==> src/rtl/key_press_driver.sv <==
// Turns one-cycle press requests into key waveforms (HOLD_CYCLES high, GAP_CYCLES low),
// queueing up to MAX_PENDING requests. Define PRESS_OVERFLOW_EN for always-ready mode with a sticky drop flag.
module key_press_driver #(
  parameter int HOLD_CYCLES = 3,
  parameter int GAP_CYCLES  = 1,
  parameter int MAX_PENDING = 7,
  parameter int PEND_W      = $clog2(MAX_PENDING + 1)
) (
  input  logic              Clock,
  input  logic              Reset,
  input  logic              req,
  output logic              ready,
  output logic              press,
  output logic              busy,
  output logic              done,
  output logic [PEND_W-1:0] pending,
  output logic              overflow
);

  localparam int HOLD_W = (HOLD_CYCLES > 1) ? $clog2(HOLD_CYCLES) : 1;
  localparam int GAP_W  = (GAP_CYCLES > 1) ? $clog2(GAP_CYCLES) : 1;
  localparam logic [HOLD_W-1:0] HOLD_LAST = HOLD_W'(HOLD_CYCLES - 1);
  localparam logic [GAP_W-1:0]  GAP_LAST  = GAP_W'(GAP_CYCLES - 1);
  localparam logic [PEND_W-1:0] MAX_P     = PEND_W'(MAX_PENDING);
  localparam logic [PEND_W-1:0] ONE_P     = PEND_W'(1);

  typedef enum logic [1:0] {
    S_IDLE = 2'd0,
    S_HOLD = 2'd1,
    S_GAP  = 2'd2
  } state_t;

  state_t             r_state;
  logic [HOLD_W-1:0]  r_hold_cnt;
  logic [GAP_W-1:0]   r_gap_cnt;
  logic [PEND_W-1:0]  r_pending;
  logic               r_press;
  logic               r_done;
  logic               r_overflow;

  logic               w_start;
  logic               w_accept;
  logic               w_drop;
  logic               w_has_pending;

  assign w_has_pending = (r_pending != {PEND_W{1'b0}});

  // A queued request is consumed when a new press begins (from IDLE or at the end of GAP).
  always_comb begin
    w_start = 1'b0;
    case (r_state)
      S_IDLE:  w_start = w_has_pending;
      S_GAP:   w_start = (r_gap_cnt == {GAP_W{1'b0}}) && w_has_pending;
      default: w_start = 1'b0;
    endcase
  end

`ifdef PRESS_OVERFLOW_EN
  // Always ready; at full a request survives only if a consume frees a slot this cycle.
  assign ready    = 1'b1;
  assign w_accept = req & ((r_pending != MAX_P) | w_start);
  assign w_drop   = req & (r_pending == MAX_P) & ~w_start;
`else
  assign ready    = (r_pending < MAX_P);
  assign w_accept = req & ready;
  assign w_drop   = 1'b0;
`endif

  assign press    = r_press;
  assign done     = r_done;
  assign pending  = r_pending;
  assign overflow = r_overflow;
  assign busy     = (r_state != S_IDLE) || w_has_pending;

  // Press sequencer: queue bookkeeping, state, counters and registered outputs.
  always_ff @(posedge Clock) begin
    if (Reset) begin
      r_state    <= S_IDLE;
      r_hold_cnt <= {HOLD_W{1'b0}};
      r_gap_cnt  <= {GAP_W{1'b0}};
      r_pending  <= {PEND_W{1'b0}};
      r_press    <= 1'b0;
      r_done     <= 1'b0;
      r_overflow <= 1'b0;
    end else begin
      r_done <= 1'b0;

      case ({w_accept, w_start})
        2'b10:   r_pending <= r_pending + ONE_P;
        2'b01:   r_pending <= r_pending - ONE_P;
        default: r_pending <= r_pending;
      endcase

      if (w_drop) begin
        r_overflow <= 1'b1;
      end

      case (r_state)
        S_IDLE: begin
          if (w_start) begin
            r_state    <= S_HOLD;
            r_press    <= 1'b1;
            r_hold_cnt <= HOLD_LAST;
          end
        end
        S_HOLD: begin
          if (r_hold_cnt == {HOLD_W{1'b0}}) begin
            r_state   <= S_GAP;
            r_press   <= 1'b0;
            r_done    <= 1'b1;
            r_gap_cnt <= GAP_LAST;
          end else begin
            r_hold_cnt <= r_hold_cnt - HOLD_W'(1);
          end
        end
        S_GAP: begin
          if (r_gap_cnt != {GAP_W{1'b0}}) begin
            r_gap_cnt <= r_gap_cnt - GAP_W'(1);
          end else if (w_start) begin
            r_state    <= S_HOLD;
            r_press    <= 1'b1;
            r_hold_cnt <= HOLD_LAST;
          end else begin
            r_state <= S_IDLE;
          end
        end
        default: begin
          r_state <= S_IDLE;
          r_press <= 1'b0;
        end
      endcase
    end
  end

endmodule

==> config.mk <==
export PLATFORM = asap7
export DESIGN_NAME = key_press_driver
export DESIGN_NICKNAME = d
export VERILOG_FILES = /design/src/rtl/key_press_driver.sv
export SDC_FILE = /design/constraint.sdc
export NUM_CORES = 1
export LEC_CHECK = 0
export BUFFER_PORTS_ARGS = -buffer_cell BUFx2_ASAP7_75t_R
export CAP_MARGIN = 25
export CORE_AREA = 1.2 1.2 5.3 5.5
export CORNER = WC
export DETAILED_ROUTE_END_ITERATION = 10
export DIE_AREA = 0 0 6.5 6.7
export PLACE_DENSITY = 0.67
export SYNTH_ARGS = -nofsm -noshare
export SYNTH_HDL_FRONTEND = slang
export SYNTH_SLANG_ARGS = --single-unit
==> constraint.sdc <==
# times in ps, capacitances in fF
create_clock -name Clock -period 640 [get_ports Clock]
set_clock_uncertainty 10 [all_clocks]
set_input_delay 64 -clock Clock [delete_from_list [all_inputs] [get_ports Clock]]
set_output_delay 64 -clock Clock [all_outputs]
set_load 2 [all_outputs]
==> results by group, run 1 <==
Run status
  – Outcome: completed

Power and ir drop
  – Lkg Pwr: 0.105 uW
  – VDD IR max: 1.84 mV
  – PwrDens: 6440 mW/mm^2

Detailed routing
  – Final WL: 104 um
  – M4 WL post-DR: 8 um
  – Post-DR vias/cell: 4.92
  – Initial DRC count: 1
  – Drt wl/cell: 1.06 um
  – Wire length on M2: 41 um
  – DR WL M3: 46 um
  – Vias: 482
  – DRT Pass-1 Iters: 3
  – Number of remaining DRC errors: 0
  – Antenna-violating nets left: 0

Floorplan
  – Core outline area: 16.4 sq um
  – Die Area: 43.6 sq um
  – Starting Density: 0.436
  – Chip Width: 6.50 um
  – Die H: 6.70 um
  – Top Ports: 11
  – # rows: 15

Timing
  – TNS Setup: 0 ps
  – Tmin final: 370 ps
  – Worst slew margin: 0.687
  – Final Cycle Share: 0.579
  – Final hold slack: 21.0 ps
  – Max frequency: 2.70 GHz
  – RSZ-0062 raised after global routing: no
  – Max Slew Vio Count: 0
  – Worst Tran Pin Value: 100 ps
  – Final Hold Viols: 0
  – Setup violators final: 0

Worst setup path
  – Critical path fanouts, max: 7
  – Crit path DAT: 296 ps
  – Crit path kind: reg2out
  – Flop-to-flop setup slack: 310 ps
  – Max incr delay on CP: 119 ps
  – Crit end category: output port
  – Buf/Inv on CP: 2
  – CP max-delay cell: DFFHQNx1
  – CP Launch Type: flop
  – Worst-path cell chain: AND5x1 > INVx1 > BUFx2
  – Worst Path Required: 566 ps
  – CP top delay family: flip-flops

Layout
  – Area growth syn-to-layout: 19.8%
  – Non-filler cells, final: 98
  – Final instance area: 8.57 sq um
  – Nets: 72
  – Layout Utilization: 0.523
  – Fraction of layout cells with a size suffix above 1: 0.382
  – Ant diodes: 0

Global routing
  – Global route overflow: 0
  – Vias in the first global route: 490
  – First-pass GRT wire length: 178 um
  – GRT Total Usage: 0.0335
  – Pin count of the biggest net entering global routing: 9

Place
  – I/O Buffers: 9
  – Gpl congestion: 0.469
  – Detailed Place HPWL: 85.8 um
  – Placed cell areas: 8.28 sq um
  – Dpl cells: 94

Clock tree
  – Clock Latency Late Sink: 57 ps
  – CTS clock-pin slew for the worst setup and hold paths: 28 ps
  – CTS Sinks: 9
  – Number of CTS-inserted buffers: 3
  – Post-CTS setup buffers: 0
  – Post-cts sizing count: 0
  – Hold-fix buffers, CTS: 0
  – CTS Buffer Depth: 2
  – H-tree depth: 1
  – TritonCTS clock tree: built
  – CTS Root Cell: BUFx2

Synth
  – Synth Register Bits: 9
  – Area contributors post-synth: DFFHQNx1 37%, AND3x1 8.6%, INVx1 6.7%
  – Sequential area share after synthesis: 0.367
  – Yosys cell types: 22
  – Cell taking the most area after synthesis: DFFHQNx1
  – Ys Warns: 1
  – Cells after synthesis: 59
  – Top cell type's share of synthesized area: 0.367
  – Syn nets: 62
  – Mapped cell area: 7.16 sq um
  – Avg Cell Area, Syn: 0.121 sq um

Min path
  – Min-delay worst type: in2reg

Flow run
  – MaxCap Viol Count: 0
layer usage:
metal	up-vias	track usage	part of all wire
M1	205	-	-
M2	242	0.0624	0.39
M3	24	0.0595	0.44
M4	11	0.0175	0.077
M5	0	0.0278	0.077
M6	0	0	0
M7	-	0	0
power breakdown:
group / internal [uW] / total (uW) / switching [uW]
Combinational: 11.9 / 23.4 / 11.5
Sequential: 18.6 / 22.4 / 3.71
Clock: 4.91 / 9.39 / 4.48
cell families (layout without fill, tap and decap cells):
| family | count (synthesis) | after routing | synth area share |
|---|---|---|---|
| compound gates | 12 | 12 | 0.179 |
| flops | 9 | 9 | 0.367 |
| xor+xnor | 2 | 2 | 0.0468 |
| simple gates | 19 | 19 | 0.267 |
| other cells | 1 | 1 | 0.00611 |
| buf+inv | 16 | 25 | 0.134 |
area by class of cell:
type,instances,area [sq um]
fillers,80,7.83
multi-input cells,33,3.53
flip-flops and latches,9,2.62
well taps,30,0.875
repair buffers,9,0.656
inverters,12,0.554
clock buffers,4,0.292
tie cells,1,0.0437
sequential cells by signal, indices dropped and copies added (netlist names):
signal,cells
r_hold_cnt,2
press,1
r_state,2
done,1
pending,3
cell usage after synthesis:
library cell  count
OA211x2           1
BUFx6f            1
AND2x2            2
TIELOx1           1
OR4x1             1
XOR2x2            1
AND2x4            1
AND3x1            7
OR3x1             4
AO21x1            2
AND5x1            1
DFFHQNx1          9
INVx3             1
AOI21x1           4
INVx1            11
OA21x2            4
BUFx4f            1
OR4x2             1
NAND2x2           2
OAI21x1           1
BUFx2             2
XNOR2x1           1
through the flow:
stage / power [uW] / setup WS, ps
after floorplan: 42.5 / 326
after global placement: 46.5 / 320
after detailed placement: 46.5 / 317
after CTS: 55.6 / 267
after global routing: 57.4 / 257
final: 55.2 / 270
final timing paths:
path                                              start                         end  cells past startpoint
worst max-delay path            pending[0]$_SDFFE_PP0P_                        busy                      3
worst min-delay path                              Reset     pending[1]$_SDFFE_PP0P_                      2
worst max register to register  pending[0]$_SDFFE_PP0P_  r_hold_cnt[0]$_SDFFE_PP0P_                      4
worst min register to register       press$_SDFFE_PP0P_          press$_SDFFE_PP0P_                      2
placed cells by master (no fill, tap or decap), types with 2 or more instances in the layout:
cell | Yosys | final
AND3x1 | 7 | 7
NAND2x2 | 2 | 2
AOI21x1 | 4 | 4
BUFx2 | 2 | 13
AO21x1 | 2 | 2
AND2x2 | 2 | 2
DFFHQNx1 | 9 | 9
OA21x2 | 4 | 4
OR3x1 | 4 | 4
INVx1 | 11 | 11
Power figures use the tool's default switching activity.
==> run 2, diff against run 1 <==
==> constraint.sdc (replaced) <==
# times in ps, capacitances in fF
create_clock -name Clock -period 350 [get_ports Clock]
set_clock_uncertainty 10 [all_clocks]
set_input_delay 35 -clock Clock [delete_from_list [all_inputs] [get_ports Clock]]
set_output_delay 35 -clock Clock [all_outputs]
set_load 2 [all_outputs]
==> results by group, run 2 (same netlist as run 1, synthesis figures left out) <==
Run status
  – Outcome: completed

Global routing
  – Global route overflow: 0
  – GRT M4 Usage: 0.0291
  – First-pass GRT wire length: 194 um
  – GR peak layer: M3
  – M3 Use GR: 0.0678
  – Vias in the first global route: 478
  – GRT Total Usage: 0.0369
  – M2 track utilization from global routing: 0.0670
  – Pin count of the biggest net entering global routing: 8

Power and ir drop
  – VDD IR max: 2.82 mV
  – Total design power: 109 uW
  – Lkg Pwr: 0.112 uW
  – PwrDens: 12,000 mW/mm^2

Place
  – Detailed Place HPWL: 87.6 um
  – DP Worst Slack: 43.7 ps
  – I/O Buffers: 9
  – Gpl congestion: 0.493
  – Dpl cells: 96
  – Placed cell areas: 8.43 sq um

Clock tree
  – CTS Sinks: 9
  – H-tree depth: 1
  – Clock Latency Late Sink: 57 ps
  – CTS clock-pin slew for the worst setup and hold paths: 28 ps
  – CTS Root Cell: BUFx2
  – Number of CTS-inserted buffers: 3
  – CTS Buffer Depth: 2
  – TritonCTS clock tree: built

Layout
  – Fraction of layout cells with a size suffix above 1: 0.440
  – Area growth syn-to-layout: 27.1%
  – Area occupied by multi-input gates: 3.53 sq um
  – Most frequent cells in the layout: 19 x BUFx2, 11 x INVx1, 9 x DFFHQNx1
  – Nets: 79
  – Final instance area: 9.10 sq um
  – Most common cell after layout, fill and taps aside: BUFx2
  – Max FFs per register: 3
  – FILL cells: 98
  – Non-filler cells, final: 105
  – Seq. cell area: 2.62 sq um
  – Ant diodes: 0

Detailed routing
  – Number of remaining DRC errors: 0
  – DRT Pass-1 Iters: 2
  – Post-DR vias/cell: 5.05
  – Antenna-violating nets left: 0
  – Initial DRC count: 1
  – Vias: 530
  – Final WL: 117 um
  – Drt wl/cell: 1.11 um

Timing
  – Max frequency: 2.96 GHz
  – Worst slew margin: 0.704
  – RSZ-0062 raised after global routing: no
  – Tmin final: 338 ps
  – Setup violators final: 0
  – Worst Tran Pin Value: 94.8 ps
  – Final Cycle Share: 0.966
  – Fin worst setup slack: 11.8 ps
  – Max Slew Vio Count: 0
  – Final Hold Viols: 0
  – TNS Setup: 0 ps

Floorplan
  – Top Ports: 11
  – Starting Density: 0.436
  – Core outline area: 16.4 sq um
  – Chip Width: 6.50 um
  – Die H: 6.70 um
  – Die Area: 43.6 sq um
  – # rows: 15

Worst setup path
  – Worst Path Required: 305 ps
  – Crit path DAT: 293 ps
  – Crit end category: output port
  – Crit path kind: reg2out
  – CP Launch Type: flop
  – Critical path fanouts, max: 6

Min path
  – Min-delay worst type: in2reg

Flow run
  – MaxCap Viol Count: 0
## run 2: cell types whose count changed in the layout (fill, tap and decap cells not counted), sizes merged
| cell | change |
|---|---|
| BUF | +7 |
## run 2: cell type report
class / count / share of cell area
multi-input combinational: 33 / 0.388
timing repair buffer: 16 / 0.130
inverter: 12 / 0.0609
tie: 1 / 0.00481
clock buffer: 4 / 0.0321
tap: 30 / 0.0962
sequential: 9 / 0.288
## run 2: path summary, 6_finish.rpt
kind                      startpoint                 endpoint  slack (ps)  cells after the start
max          pending[1]$_SDFFE_PP0P_                     busy          12                      3
min                            Reset       press$_SDFFE_PP0P_          15                      3
max reg2reg  pending[0]$_SDFFE_PP0P_  pending[1]$_SDFFE_PP0P_          34                      5
min reg2reg       press$_SDFFE_PP0P_       press$_SDFFE_PP0P_          86                      2
## run 2: critical path, stage by stage (launching register included)
cell and delay [ps]:
DFFHQNx1 115, AND5x1 73, INVx1 14, BUFx2 33
## run 2: what timing repair did
action / CTS / global route
gates resized for setup: 0 / 1
setup endpoints to repair: 0 / 1
hold endpoints to repair: 4 / 0
setup buffers: 0 / 4
hold buffers: 1 / 0
## run 2: metal layers
metal | routed length (um) | vias up | share of wire
M7 | 0 | - | 0
M6 | 0 | 0 | 0
M5 | 6 | 0 | 0.051
M4 | 9 | 8 | 0.077
M3 | 58 | 20 | 0.50
M2 | 43 | 281 | 0.37
M1 | - | 221 | -
## run 2: metrics by stage
step / utilization / hold slack, ps
finish: 0.555 / 15.0
floorplan: - / 53.7
detailed placement: 0.514 / 58.8
CTS: 0.536 / 15.2
global placement: 0.514 / 57.9
global route: 0.555 / 15.4
## run 2: where the power goes
group / internal, uW / total [uW] / switching [uW]
clock network: 8.98 / 17.3 / 8.28
registers: 34.1 / 38.5 / 4.39
logic: 27.7 / 53.4 / 25.6
total: 70.7 / 109 / 38.2
